$ cat config.mk
export PLATFORM = ihp-sg13g2
export DESIGN_NAME = pc_sequencer
export DESIGN_NICKNAME = d
export VERILOG_FILES = /design/src/rtl/pc_sequencer_pkg.sv /design/src/rtl/pc_redirect_arb.sv /design/src/rtl/pc_sequencer.sv
export SDC_FILE = /design/constraint.sdc
export NUM_CORES = 1
export LEC_CHECK = 0
export BUFFER_PORTS_ARGS = -buffer_cell sg13g2_buf_2
export CAP_MARGIN = 5
export CORE_UTILIZATION = 31
export CTS_CLUSTER_DIAMETER = 200
export CTS_CLUSTER_SIZE = 7
export DETAILED_ROUTE_END_ITERATION = 10
export MAX_ROUTING_LAYER = Metal4
export PLACE_DENSITY_LB_ADDON = 0.1
export REMOVE_ABC_BUFFERS = 1
export SYNTH_ARGS = -nofsm -noshare
export SYNTH_HDL_FRONTEND = slang
export SYNTH_SLANG_ARGS = --single-unit
$ cat constraint.sdc
create_clock -name clk -period 1.57 [get_ports clk]
set_clock_uncertainty 0.2 [all_clocks]
set_input_delay 0 -clock clk [delete_from_list [all_inputs] [get_ports clk]]
set_output_delay 0 -clock clk [all_outputs]
set_load 0.1 [all_outputs]
$ cat src/rtl/pc_sequencer_pkg.sv
// ---------------------------------------------------------------------------
// pc_sequencer_pkg
// Shared definitions for the fetch-stage sequencer:
//   - seqState_t  : fetch FSM states (IDLE/REQ/RESP/HOLD)
//   - redirSrc_t  : which redirect source won arbitration
//   - ADDR_W_DEF / INST_W_DEF : default address and instruction widths
// No ports (package).
// ---------------------------------------------------------------------------
package pc_sequencer_pkg;

  localparam int ADDR_W_DEF = 32;
  localparam int INST_W_DEF = 32;

  typedef enum logic [1:0] {
    IDLE = 2'd0,
    REQ  = 2'd1,
    RESP = 2'd2,
    HOLD = 2'd3
  } seqState_t;

  typedef enum logic [1:0] {
    SRC_NONE = 2'd0,
    SRC_JMP  = 2'd1,
    SRC_BR   = 2'd2,
    SRC_TRAP = 2'd3
  } redirSrc_t;

endpackage

$ cat src/rtl/pc_redirect_arb.sv
// ---------------------------------------------------------------------------
// pc_redirect_arb
// Purely combinational priority select between the PC redirect sources.
// Priority: trap > branch > jump (trap only when PC_SEQ_TRAP_EN is defined).
//
// Ports:
//   trap_valid_i/trap_vector_i : trap redirect (PC_SEQ_TRAP_EN only)
//   br_valid_i/br_target_i     : EX-stage branch redirect
//   jmp_valid_i/jmp_target_i   : ID-stage jump redirect
//   valid_o                    : some redirect is requested this cycle
//   target_o                   : target of the winning source (0 if none)
//   is_trap_o                  : winner is the trap (PC_SEQ_TRAP_EN only)
//
// Config macro: PC_SEQ_TRAP_EN
// ---------------------------------------------------------------------------
module pc_redirect_arb
  import pc_sequencer_pkg::*;
#(
  parameter int ADDR_W = ADDR_W_DEF
) (
`ifdef PC_SEQ_TRAP_EN
  input  logic              trap_valid_i,
  input  logic [ADDR_W-1:0] trap_vector_i,
  output logic              is_trap_o,
`endif
  input  logic              br_valid_i,
  input  logic [ADDR_W-1:0] br_target_i,
  input  logic              jmp_valid_i,
  input  logic [ADDR_W-1:0] jmp_target_i,
  output logic              valid_o,
  output logic [ADDR_W-1:0] target_o
);

  redirSrc_t src;

  // Lowest priority first so each later assignment overrides it.
  always_comb begin
    src = SRC_NONE;
    if (jmp_valid_i) src = SRC_JMP;
    if (br_valid_i)  src = SRC_BR;
`ifdef PC_SEQ_TRAP_EN
    if (trap_valid_i) src = SRC_TRAP;
`endif
  end

  always_comb begin
    target_o = '0;
    case (src)
      SRC_BR:   target_o = br_target_i;
      SRC_JMP:  target_o = jmp_target_i;
`ifdef PC_SEQ_TRAP_EN
      SRC_TRAP: target_o = trap_vector_i;
`endif
      default:  target_o = '0;
    endcase
  end

  assign valid_o = (src != SRC_NONE);

`ifdef PC_SEQ_TRAP_EN
  assign is_trap_o = (src == SRC_TRAP);
`endif

endmodule

$ cat src/rtl/pc_sequencer.sv
// ---------------------------------------------------------------------------
// pc_sequencer
// Fetch-stage controller. Drives the PC register's stall/branch/new-address
// inputs, runs the instruction-memory req/gnt/rvalid handshake, buffers the
// response for IF/ID while the backend stalls, and arbitrates redirects.
// A redirect that arrives while a fetch is outstanding is parked in a
// pending slot and applied in the cycle the (discarded) response returns.
//
// Ports:
//   clk, rst                  : clock, synchronous active-high reset
//   pc_value_i                : current PC register value
//   pc_stall_o                : hold the PC at the next edge
//   pc_branch_true_o          : load pc_new_addr_o at the next edge
//   pc_new_addr_o             : redirect target
//   imem_req_o/imem_addr_o    : fetch request and address (= pc_value_i)
//   imem_gnt_i                : request accepted (same-cycle)
//   imem_rvalid_i/imem_rdata_i: fetch response
//   inst_valid_o/inst_o       : instruction presented to IF/ID
//   pipe_stall_i              : backend cannot accept an instruction
//   br_valid_i/br_target_i    : EX-stage branch redirect
//   jmp_valid_i/jmp_target_i  : ID-stage jump redirect
//   trap_valid_i/trap_vector_i: trap redirect (PC_SEQ_TRAP_EN only)
//   flush_if_o                : one-cycle pulse killing the IF/ID entry
//
// Config macro: PC_SEQ_TRAP_EN adds the trap ports, makes trap the highest
// priority source and protects a pending trap from later br/jmp.
//
// inst_o/inst_valid_o form a registered stage: the instruction accepted in
// a response cycle is presented the following cycle, and stays presented for
// the whole of HOLD.
// ---------------------------------------------------------------------------
module pc_sequencer
  import pc_sequencer_pkg::*;
#(
  parameter int ADDR_W = ADDR_W_DEF,
  parameter int INST_W = INST_W_DEF
) (
  input  logic              clk,
  input  logic              rst,
  input  logic [ADDR_W-1:0] pc_value_i,
  output logic              pc_stall_o,
  output logic              pc_branch_true_o,
  output logic [ADDR_W-1:0] pc_new_addr_o,
  output logic              imem_req_o,
  output logic [ADDR_W-1:0] imem_addr_o,
  input  logic              imem_gnt_i,
  input  logic              imem_rvalid_i,
  input  logic [INST_W-1:0] imem_rdata_i,
  output logic              inst_valid_o,
  output logic [INST_W-1:0] inst_o,
  input  logic              pipe_stall_i,
  input  logic              br_valid_i,
  input  logic [ADDR_W-1:0] br_target_i,
  input  logic              jmp_valid_i,
  input  logic [ADDR_W-1:0] jmp_target_i,
`ifdef PC_SEQ_TRAP_EN
  input  logic              trap_valid_i,
  input  logic [ADDR_W-1:0] trap_vector_i,
`endif
  output logic              flush_if_o
);

  seqState_t         state_q, state_d;
  logic [ADDR_W-1:0] pendAddr_q, pendAddr_d;
  logic              pendV_q, pendV_d;
  logic              discard_q, discard_d;
  logic [INST_W-1:0] instData_q, instData_d;
  logic              instValid_q, instValid_d;

  logic              redirValid;
  logic [ADDR_W-1:0] redirTarget;
  logic              redirTakes;
  logic [ADDR_W-1:0] slotAddr;

`ifdef PC_SEQ_TRAP_EN
  logic              pendTrap_q, pendTrap_d;
  logic              redirTrap;
`endif

  pc_redirect_arb #(
    .ADDR_W (ADDR_W)
  ) u_arb (
`ifdef PC_SEQ_TRAP_EN
    .trap_valid_i  (trap_valid_i),
    .trap_vector_i (trap_vector_i),
    .is_trap_o     (redirTrap),
`endif
    .br_valid_i    (br_valid_i),
    .br_target_i   (br_target_i),
    .jmp_valid_i   (jmp_valid_i),
    .jmp_target_i  (jmp_target_i),
    .valid_o       (redirValid),
    .target_o      (redirTarget)
  );

  // A new redirect may overwrite the pending slot unless the slot holds a
  // trap and the newcomer is not a trap.
`ifdef PC_SEQ_TRAP_EN
  assign redirTakes = redirValid && !(pendV_q && pendTrap_q && !redirTrap);
`else
  assign redirTakes = redirValid;
`endif

  // Target to apply when a discarded response returns: a same-cycle
  // redirect counts as the newest one.
  assign slotAddr = redirTakes ? redirTarget : pendAddr_q;

  assign imem_addr_o = pc_value_i;
  assign inst_o      = instData_q;

  always_comb begin
    state_d          = state_q;
    pendAddr_d       = pendAddr_q;
    pendV_d          = pendV_q;
    discard_d        = discard_q;
    instData_d       = instData_q;
    instValid_d      = 1'b0;
`ifdef PC_SEQ_TRAP_EN
    pendTrap_d       = pendTrap_q;
`endif
    pc_stall_o       = 1'b1;
    pc_branch_true_o = 1'b0;
    pc_new_addr_o    = redirTarget;
    imem_req_o       = 1'b0;
    flush_if_o       = 1'b0;
    inst_valid_o     = instValid_q;

    case (state_q)
      IDLE: begin
        state_d = REQ;
        if (redirValid) begin
          pc_stall_o       = 1'b0;
          pc_branch_true_o = 1'b1;
          flush_if_o       = 1'b1;
        end
      end

      REQ: begin
        imem_req_o = 1'b1;
        if (imem_gnt_i) begin
          // The PC is committed to this fetch; park any redirect.
          state_d = RESP;
          if (redirValid) begin
            pendAddr_d = redirTarget;
            pendV_d    = 1'b1;
            discard_d  = 1'b1;
`ifdef PC_SEQ_TRAP_EN
            pendTrap_d = redirTrap;
`endif
          end
        end else if (redirValid) begin
          pc_stall_o       = 1'b0;
          pc_branch_true_o = 1'b1;
          flush_if_o       = 1'b1;
        end
      end

      RESP: begin
        if (redirTakes) begin
          pendAddr_d = redirTarget;
          pendV_d    = 1'b1;
          discard_d  = 1'b1;
`ifdef PC_SEQ_TRAP_EN
          pendTrap_d = redirTrap;
`endif
        end
        if (imem_rvalid_i) begin
          state_d = REQ;
          if (discard_q || redirValid) begin
            // Response belongs to the wrong path: drop it and redirect.
            pc_stall_o       = 1'b0;
            pc_branch_true_o = 1'b1;
            pc_new_addr_o    = slotAddr;
            flush_if_o       = 1'b1;
            pendV_d          = 1'b0;
            discard_d        = 1'b0;
`ifdef PC_SEQ_TRAP_EN
            pendTrap_d       = 1'b0;
`endif
          end else if (pipe_stall_i) begin
            state_d     = HOLD;
            instData_d  = imem_rdata_i;
            instValid_d = 1'b1;
          end else begin
            pc_stall_o  = 1'b0;
            instData_d  = imem_rdata_i;
            instValid_d = 1'b1;
          end
        end
      end

      HOLD: begin
        if (redirValid) begin
          // Redirect beats the stall; the buffered instruction is dropped.
          state_d          = REQ;
          pc_stall_o       = 1'b0;
          pc_branch_true_o = 1'b1;
          flush_if_o       = 1'b1;
          inst_valid_o     = 1'b0;
        end else if (!pipe_stall_i) begin
          state_d    = REQ;
          pc_stall_o = 1'b0;
        end else begin
          instValid_d = 1'b1;
        end
      end

      default: state_d = IDLE;
    endcase
  end

  always_ff @(posedge clk) begin
    if (rst) begin
      state_q     <= IDLE;
      pendAddr_q  <= '0;
      pendV_q     <= 1'b0;
      discard_q   <= 1'b0;
      instData_q  <= '0;
      instValid_q <= 1'b0;
    end else begin
      state_q     <= state_d;
      pendAddr_q  <= pendAddr_d;
      pendV_q     <= pendV_d;
      discard_q   <= discard_d;
      instData_q  <= instData_d;
      instValid_q <= instValid_d;
    end
  end

`ifdef PC_SEQ_TRAP_EN
  always_ff @(posedge clk) begin
    if (rst) begin
      pendTrap_q <= 1'b0;
    end else begin
      pendTrap_q <= pendTrap_d;
    end
  end
`endif

endmodule

==> results of run 1 <==
path summary, 6_finish.rpt:
path | startpoint | slack (ns) | depth (start not counted) | to
worst min-delay path | imem_rdata_i[12] | 0.05 | 4 | inst_o[12]$_SDFFE_PP0P_
worst max register to register | state_q[0]$_SDFFE_PP0P_ | 0.04 | 8 | inst_o[7]$_SDFFE_PP0P_
worst min register to register | inst_o[28]$_SDFFE_PP0P_ | 0.09 | 2 | inst_o[28]$_SDFFE_PP0P_
worst max-delay path | state_q[0]$_SDFFE_PP0P_ | 0.04 | 8 | inst_o[7]$_SDFFE_PP0P_
cells in the final DEF (no fill, tap or decap):
master and count:
sg13g2_nand2b_2 1, sg13g2_a221oi_1 2, sg13g2_a21oi_2 34, sg13g2_nor2_2 1, sg13g2_nor2b_1 2, sg13g2_nand2_1 99, sg13g2_nand2_2 30, sg13g2_dlygate4sd3_1 140
sg13g2_buf_4 2, sg13g2_tiehi 68, sg13g2_buf_1 50, sg13g2_a21oi_1 68, sg13g2_and2_1 2, sg13g2_nor2b_2 3, sg13g2_inv_1 15, sg13g2_nand3b_1 2
sg13g2_nand2b_1 36, sg13g2_a21o_1 1, sg13g2_buf_8 10, sg13g2_nor3_1 2, sg13g2_buf_16 48, sg13g2_o21ai_1 1, sg13g2_nor2_1 3, sg13g2_dfrbpq_1 66
sg13g2_nor3_2 1, sg13g2_a22oi_1 32, sg13g2_buf_2 147, sg13g2_dfrbpq_2 2
metal layers:
layer | track usage | vias up | wire (um)
Metal5 | - | - | 0
Metal4 | 0.00399 | 0 | 882
Metal3 | 0.142 | 82 | 10400
Metal2 | 0.226 | 2074 | 12600
Metal1 | - | 2304 | -
power by group:
part           internal, mW  total (mW)  switching, mW
registers              2.41        2.44         0.0217
logic                 0.600        1.29          0.694
clock network          1.55        2.19          0.646
area by class of cell:
cell class | instances | area share
clock inverter | 12 | 0.00488
sequential | 68 | 0.249
tie | 68 | 0.0368
multi-input combinational | 320 | 0.229
clock buffer | 17 | 0.0559
timing repair buffer | 380 | 0.424
inverter | 3 | 0.00122
kinds of logic after synthesis:
| kind of cell | Yosys count | synth area share |
|---|---|---|
| buffers and inverters | 74 | 0.106 |
| other | 1 | 0.00102 |
| flip-flops | 68 | 0.468 |
| AND/OR/NAND/NOR | 182 | 0.216 |
| AO/OA/AOI/OAI | 138 | 0.209 |
synth_stat cells, drive strengths merged, types with 3 or more instances:
cell type,n
nor3,3
nor2b,5
dfrbpq,68
inv,3
nor2,4
nand2b,37
buf,71
nand2,129
a21oi,102
a22oi,32
worst reg2reg max path, stage delays in order (launching register included):
cell and delay, ns:
sg13g2_dfrbpq_2 0.20, sg13g2_nand3b_1 0.15, sg13g2_buf_2 0.12, sg13g2_nor2b_2 0.09
sg13g2_buf_8 0.11, sg13g2_buf_1 0.07, sg13g2_nand2_1 0.04, sg13g2_dlygate4sd3_1 0.39
sg13g2_a21oi_2 0.06
stage by stage:
step,utilization,cells
2_1_floorplan,-,459
3_3_place_gp,0.451,691
3_5_place_dp,0.452,692
4_1_cts,0.593,863
5_1_grt,0.601,868
6_report,0.601,868
state kept, by name, indices dropped and copies added (netlist names):
| signal | count |
|---|---|
| inst_o | 32 |
| pendAddr_q | 32 |
| state_q | 2 |
| discard_q | 1 |
| instValid_q | 1 |
what timing repair did:
action	CTS	global route
pin swaps	0	1
hold endpoints to repair	100	2
setup buffers	2	5
hold buffers	140	1
setup endpoints to repair	29	35
gates resized for setup	9	23
==> impl_metrics.tcl, run 1 <==
set metrics [dict create \
    min-delay-path-class "primary input to register" \
    numClockSinks 68 \
    timing.final.setup_violations 0 \
    synth_top_cell_area_share 0.468 \
    layout.cell_area.non_filler_um2 13400 \
    largest_net_degree_at_the_start_of_global_routing 17 \
    drt_drc_violations_left 0 \
    first_pass_iters 4 \
    violations "fanout limit" \
    preCtsSetupSlack_ns 0.0694 \
    totalNegativeSetupSlack_ns 0 \
    die-area_um2 34800 \
    timing.max_slew.rel_slack 0.810 \
    number_of_inserted_diodes 0 \
    worstSetupStartpointType "register" \
    final_critical_path_setup_slack_ns 0.0421 \
    floorplan.die.height_um 187 \
    io_pins 236 \
    drv_fanout 1 \
    fin_crit_sh 0.973 \
    finalWorstPathRequiredPeriod_ns 1.53 \
    cp_top_delay_family "buffers and inverters" \
    critical_path_required_ns 1.55 \
    synth_warnings 1 \
    synthTopCellsByArea "sg13g2_dfrbpq_1 47%, sg13g2_nand2_1 10%, sg13g2_a21oi_1 9.2%, sg13g2_a21oi_2 6.1%, sg13g2_a22oi_1 4.9%" \
    ctsRootBufferMaster "sg13g2_buf_8" \
    max-clock-path-buffers 2 \
    timing_worst_slew_pin_value_ns 0.475 \
    peakVddDrop_mv 5.12 \
    globalRouteTotalUtil 0.126 \
    report.final.hold_viol_count 0 \
    net_count_reported_at_finish 993 \
    power.static_leakage_nw 704 \
    area_growth_syn_to_layout_pct 88.1 \
    num_vias 4460 \
    setup.worst_path.end_class "register" \
    fill_cells 1150 \
    run_status "complete, but fails checks" \
    timing_worst_setup_path_type "register to register" \
    detail_route.vias_per_cell 5.14 \
    worst_path_cell_chain "nand3b_1 > buf_2 > nor2b_2 > buf_8 > buf_1 > nand2_1 > dlygate4sd3_1 > a21oi_2" \
    synth.avg_cell_area_um2 15.4 \
    place.gp.congestion 0.697 \
    totalPowerFinal_mw 5.92 \
    unrepaired_setup_endpoints_after_global_routing "true" \
    post_synth_instance_area_um2 7120 \
    grt_overflow 0 \
    regArea_um2 3330 \
    antenna_violating_nets_post_route 0 \
    crit_path_max_incr_delay_ns 0.39 \
    first_pass_grt_wire_length_um 35200 \
    initialDrtViolationCount 192 \
    yosys.cell_types.count 23 \
    place.detailed.hpwl_um 16000 \
    slowest_cell_on_the_critical_path "sg13g2_dlygate4sd3_1" \
    drive_above_1_share 0.321 \
    synth_sequential_area_ratio 0.468 \
    place.port_buffers 171 \
    arrival_ns 1.50 \
    floorplan.initialDensity 0.319 \
    grt_pass1_vias 4871 \
    synth_ff_type "sg13g2_dfrbpq_1" \
    slew_viol_final 0 \
    worstSkewPairLatency_ns 0.30 \
    hold_ws_ns 0.0481 \
    multi_input_comb_area_um2 3060 \
    floorplan.rows 39 \
    die_width_um 187 \
    postPlaceCellArea_um2 10100 \
    grt_antenna_before_repair 0 \
    crit_fanout 8 \
    clk_transition_reported_paths_ns 0.03 \
    cts.htree.levels 4 \
    routed_wl_um 23900 \
    synth_seq_cells 68 \
    synth.largest_area_cell "sg13g2_dfrbpq_1" \
    num_tap_cells 0 \
    synth_cells 463 \
    worst-path-buf-inv 4 \
    tritoncts "done" \
    numCtsBuffers 17 \
    power_density_nw_per_um2 442 \
    timing.max_cap.violations 0 \
    detail_route.wl_per_cell_um 27.6 \
    design.core.area_um2 22300 \
    timing.fmax_ghz 0.654 \
]
(Power assumes the default switching activity.)
==> run 2: changes to the inputs <==
- SETUP_SLACK_MARGIN: unset -> 0.5
==> run 2 against run 1 <==
  * The run ends with hold timing, fanout limit unresolved
  * Worst hold slack worse by 0.36 ns
  * Via count rose by 5.2%
  * Flip-flop and latch count unchanged
  * Sequential share of layout area down 2.7 points
  * Fmax increased by 5.2%
  * Largest cell class unchanged
==> impl_metrics.tcl, run 2 (synthesis results as in run 1) <==
set metrics [dict create \
    largest_net_degree_at_the_start_of_global_routing 17 \
    io_pins 236 \
    worst_path_cell_chain "buf_2 > buf_8 > buf_8 > a21oi_2 > nor2_2 > a221oi_1 > buf_2 > buf_16" \
    tritoncts "done" \
    report.final.hold_viol_count 5 \
    first_pass_grt_wire_length_um 36900 \
    fin_crit_sh 0.925 \
    net_count_reported_at_finish 1019 \
    grt_overflow 0 \
    globalRouteTotalUtil 0.131 \
    power.static_leakage_nw 653 \
    min-delay-path-class "primary input to register" \
    final_critical_path_setup_slack_ns 0.117 \
    max-clock-path-buffers 2 \
    number_of_inserted_diodes 0 \
    grt_pass1_vias 5053 \
    initialDrtViolationCount 224 \
    timing.final.setup_violations 0 \
    place.gp.congestion 0.697 \
    crit_fanout 6 \
    fin_util 0.674 \
    numCtsBuffers 17 \
    min-delay-start "imem_rvalid_i" \
    worstSkewPairLatency_ns 0.30 \
    floorplan.rows 39 \
    num_vias 4691 \
    layout.cells.most_common_list "146 x sg13g2_buf_2, 130 x sg13g2_dlygate4sd3_1, 88 x sg13g2_nand2_2" \
    postPlaceCellArea_um2 10100 \
    multi_input_comb_area_um2 3510 \
    mostFrequentLayoutCell "sg13g2_buf_2" \
    detail_route.vias_per_cell 5.25 \
    totalPowerFinal_mw 6.04 \
    worstSetupStartpointType "register" \
    crit_path_max_incr_delay_ns 0.18 \
    worst-path-buf-inv 5 \
    ctsRootBufferMaster "sg13g2_buf_8" \
    antenna_violating_nets_post_route 0 \
    die-area_um2 34800 \
    numClockSinks 68 \
    cts.htree.levels 4 \
    hold_buffers 130 \
    arrival_ns 1.25 \
    clk_transition_reported_paths_ns 0.03 \
    timing.rr.start "state_q[0]$_SDFFE_PP0P_" \
    regArea_um2 3330 \
    place.port_buffers 171 \
    setup.worst_path.end_class "output port" \
    critical_path.startpoint "state_q[0]$_SDFFE_PP0P_" \
    hold_ws_ns -0.311 \
    grt_antenna_before_repair 0 \
    slowest_cell_on_the_critical_path "sg13g2_dfrbpq_2" \
    timing.max_cap.violations 0 \
    routed_wl_um 25700 \
    timing_worst_setup_path_type "register to output port" \
    critical_path_required_ns 1.37 \
    power_density_nw_per_um2 402 \
    slew_viol_final 0 \
    first_pass_iters 4 \
    violations "hold timing, fanout limit" \
    run_status "complete, but fails checks" \
    preCtsSetupSlack_ns 0.0694 \
    layout.cell_area.non_filler_um2 15000 \
    floorplan.die.height_um 187 \
    timing.fmax_ghz 0.688 \
    die_width_um 187 \
    place.detailed.hpwl_um 16000 \
    floorplan.initialDensity 0.319 \
    num_tap_cells 0 \
    cp_top_delay_family "buffers and inverters" \
    unrepaired_setup_endpoints_after_global_routing "true" \
    finalWorstPathRequiredPeriod_ns 1.45 \
    fill_cells 996 \
    peakVddDrop_mv 6.78 \
    drt_drc_violations_left 0 \
    drv_fanout 1 \
    area_growth_syn_to_layout_pct 111 \
    design.core.area_um2 22300 \
    detail_route.wl_per_cell_um 28.8 \
    drive_above_1_share 0.474 \
    timing.max_slew.rel_slack 0.812 \
    timing_worst_slew_pin_value_ns 0.470 \
]
-- run 2: changes by cell type in the layout (fill, tap and decap cells not counted), moves of 6 or more --
| cell | change |
|---|---|
| sg13g2_buf_1 | -6 |
| sg13g2_nand2_2 | +58 |
| sg13g2_a21oi_1 | -38 |
| sg13g2_buf_16 | +17 |
| sg13g2_nand2_1 | -58 |
| sg13g2_a21oi_2 | +38 |
| sg13g2_dlygate4sd3_1 | -10 |
| sg13g2_buf_8 | +27 |
-- run 2: path summary, 6_finish.rpt --
path,endpoint,slack (ns),cells past startpoint
min reg2reg,inst_o[1]$_SDFFE_PP0P_,0.09,2
min,state_q[1]$_SDFFE_PP0P_,-0.31,2
max reg2reg,inst_o[13]$_SDFFE_PP0P_,0.15,11
max,flush_if_o,0.12,8
-- run 2: power by group --
part | switching (mW) | internal, mW
logic | 0.729 | 0.665
clock network | 0.659 | 1.55
registers | 0.0221 | 2.41
-- run 2: repair_timing --
action,4_1_cts,5_1_grt
pin swaps,41,55
gates resized for setup,148,100
setup buffers,30,13
setup endpoints to repair,103,104
gates cloned,0,0
endpoints found under the hold margin,100,4
-- run 2: layer usage --
layer,part of all wire,track usage,up-vias,routed length [um]
Metal1,-,-,2357,-
Metal2,0.55,0.242,2225,14100
Metal3,0.42,0.147,109,10800
Metal4,0.035,0,0,892
Metal5,0,-,-,0
-- run 2: layout make-up --
cell class | instances | share of cell area
Clock inverter | 12 | 0.00435
Multi-Input combinational cell | 320 | 0.234
Inverter | 3 | 0.00109
Timing Repair Buffer | 406 | 0.456
Sequential cell | 68 | 0.222
Tie cell | 68 | 0.0329
Clock buffer | 17 | 0.0499
-- run 2: stage by stage --
step	hold WS [ns]	std cells	setup TNS, ns
2_1_floorplan	-0.200	459	-28.78
3_3_place_gp	-0.195	691	0
3_5_place_dp	-0.195	692	0
4_1_cts	-0.332	881	0
5_1_grt	-0.328	894	0
6_report	-0.311	894	0
-- run 2: worst register-to-register path: cells and delay by family (launching register included) --
family / cells / stage delay, ns
buffers and inverters: 7 / 0.57
AND/OR/NAND/NOR: 3 / 0.29
flip-flops: 1 / 0.18
AO/OA/AOI/OAI: 1 / 0.07
==> run 3: changes to the inputs <==
- BUFFER_PORTS_ARGS: -buffer_cell sg13g2_buf_2 -> -buffer_cell sg13g2_buf_4
- CORE_UTILIZATION: 31 -> 47
==> run 3 against run 2 <==
  * The flow finishes with violations (hold timing, fanout limit, setup timing)
  * Non-clock buffer count decreased by 2
  * Via count increased by 27%
  * Worst setup slack got worse by 0.17 ns
  * Clock power decreased by 37%
  * Fmax decreased by 10%
  * First-iteration DRC count increased to 2.9 times the previous value
  * Power decreased by 13%
  * Core utilization increased by 30 points
  * Global-route usage increased by 9.5 points
  * Sequential power about the same
  * Critical endpoint is now pc_new_addr_o[27]
  * Largest cell class unchanged
==> impl_metrics.tcl, run 3 (synthesis results as in run 1) <==
set metrics [dict create \
    routed-wl-metal4_um 6380 \
    number_of_inserted_diodes 0 \
    hold_depth 2 \
    num_vias 5953 \
    timing.final.setup_violations 27 \
    grt_overflow 0 \
    design.core.area_um2 14800 \
    slowest_cell_on_the_critical_path "sg13g2_dfrbpq_2" \
    power.static_leakage_nw 269 \
    multi_input_comb_area_um2 3500 \
    routed_wl_um 37600 \
    max-clock-path-buffers 2 \
    arrival_ns 1.42 \
    worst_path_cell_chain "nand3b_1 > buf_4 > nor2b_2 > buf_8 > buf_16 > nand2_2 > a21oi_2 > buf_8" \
    grt_antenna_before_repair 0 \
    metal3WireLength_um 12800 \
    timing.max_slew.rel_slack 0.814 \
    floorplan.rows 32 \
    detail_route.wl_per_cell_um 42.1 \
    totalNegativeSetupSlack_ns -0.586 \
    io_pins 236 \
    first_pass_iters 5 \
    tritoncts "done" \
    fill_cells 128 \
    area_growth_syn_to_layout_pct 103 \
    hold_ws_ns -0.354 \
    final_critical_path_setup_slack_ns -0.0479 \
    mostFrequentLayoutCell "sg13g2_buf_4" \
    unrepaired_setup_endpoints_after_global_routing "true" \
    timing.max_cap.violations 0 \
    finalWorstPathRequiredPeriod_ns 1.62 \
    ctsRootBufferMaster "sg13g2_buf_4" \
    floorplan.die.height_um 158 \
    globalRouteTotalUtil 0.226 \
    setup.worst_path.end_class "output port" \
    antenna_violating_nets_post_route 0 \
    largest_net_degree_at_the_start_of_global_routing 17 \
    place.port_buffers 171 \
    run_status "complete, but fails checks" \
    peakVddDrop_mv 7.74 \
    power_density_nw_per_um2 364 \
    layout.cells.most_common_list "142 x sg13g2_buf_4, 132 x sg13g2_dlygate4sd3_1, 87 x sg13g2_a21oi_2" \
    layout.cell_area.non_filler_um2 14500 \
    drv_fanout 1 \
    totalPowerFinal_mw 5.27 \
    numCtsBuffers 17 \
    metal2_length_um 18400 \
    timing_worst_slew_pin_value_ns 0.465 \
    die-area_um2 25000 \
    clk_transition_reported_paths_ns 0.03 \
    fin_crit_sh 1.03 \
    worstSetupStartpointType "register" \
    worst-r2r-setup-slack_ns -0.01 \
    placed_cells 688 \
    cts.htree.levels 4 \
    drt_drc_violations_left 0 \
    worstSkewPairLatency_ns 0.34 \
    floorplan.initialDensity 0.481 \
    numClockSinks 68 \
    report.final.hold_viol_count 7 \
    path_common_cell "sg13g2_buf_8" \
    crit_path_max_incr_delay_ns 0.20 \
    worst_r2r_path_depth 11 \
    detail_route.vias_per_cell 6.67 \
    timing.fmax_ghz 0.618 \
    critical_path_required_ns 1.37 \
    preCtsSetupSlack_ns 0.204 \
    timing_worst_setup_path_type "register to output port" \
    die_width_um 158 \
    violations "hold timing, fanout limit, setup timing" \
    net_count_reported_at_finish 1017 \
    first_pass_grt_wire_length_um 44300 \
    postPlaceCellArea_um2 10000 \
    initialDrtViolationCount 657 \
    min-delay-path-class "primary input to register" \
    grt_pass1_vias 5320 \
    crit_fanout 8 \
    place.detailed.hpwl_um 14900 \
    num_tap_cells 0 \
    drive_above_1_share 0.454 \
    slew_viol_final 0 \
    final_standard_cell_count_with_taps_included_and_fillers_excluded 892 \
    regArea_um2 3340 \
    place.gp.congestion 0.663 \
]
-- run 3: worst paths after layout --
kind / to / startpoint
worst min-delay path: state_q[1]$_SDFFE_PP0P_ / imem_rvalid_i
worst max register to register: pendAddr_q[4]$_SDFFE_PP0P_ / state_q[0]$_SDFFE_PP0P_
worst max-delay path: pc_new_addr_o[27] / state_q[0]$_SDFFE_PP0P_
worst min register to register: inst_o[17]$_SDFFE_PP0P_ / inst_o[17]$_SDFFE_PP0P_
-- run 3: per-stage QoR --
| stage | hold slack (ns) | utilization |
|---|---|---|
| 2_1_floorplan | -0.200 | - |
| 3_3_place_gp | -0.198 | 0.678 |
| 3_5_place_dp | -0.198 | 0.678 |
| 4_1_cts | -0.359 | 0.941 |
| 5_1_grt | -0.359 | 0.977 |
| 6_report | -0.354 | 0.977 |
-- run 3: area by class of cell --
class / count / area share
tie: 68 / 0.0341
timing repair buffer: 404 / 0.461
clock inverter: 12 / 0.00452
inverter: 3 / 0.00125
sequential: 68 / 0.231
clock buffer: 17 / 0.0271
multi-input combinational: 320 / 0.242
-- run 3: repair_timing --
action	4_1_cts	5_1_grt
resized for setup	140	64
endpoints found under the setup margin	103	105
hold endpoints to repair	100	9
pin swaps	41	33
gates cloned	0	0
setup buffers	29	14
hold buffers	131	1
-- run 3: worst max-delay path, delay by kind of cell, from the launching register on --
kind	cells	cell delay, ns
AO/OA/AOI/OAI	1	0.11
flip-flops	1	0.20
buffers and inverters	4	0.46
AND/OR/NAND/NOR	3	0.31
-- run 3: power by group --
group          switching (mW)  internal [mW]
sequential             0.0318           2.41
clock                   0.594          0.791
combinational           0.814          0.629
-- run 3: routing by layer --
| layer | share of wire | global-route usage | vias to the layer above |
|---|---|---|---|
| Metal4 | 0.17 | 0.0159 | 0 |
| Metal3 | 0.34 | 0.205 | 658 |
| Metal1 | - | - | 2360 |
| Metal5 | 0 | - | - |
| Metal2 | 0.49 | 0.464 | 2935 |
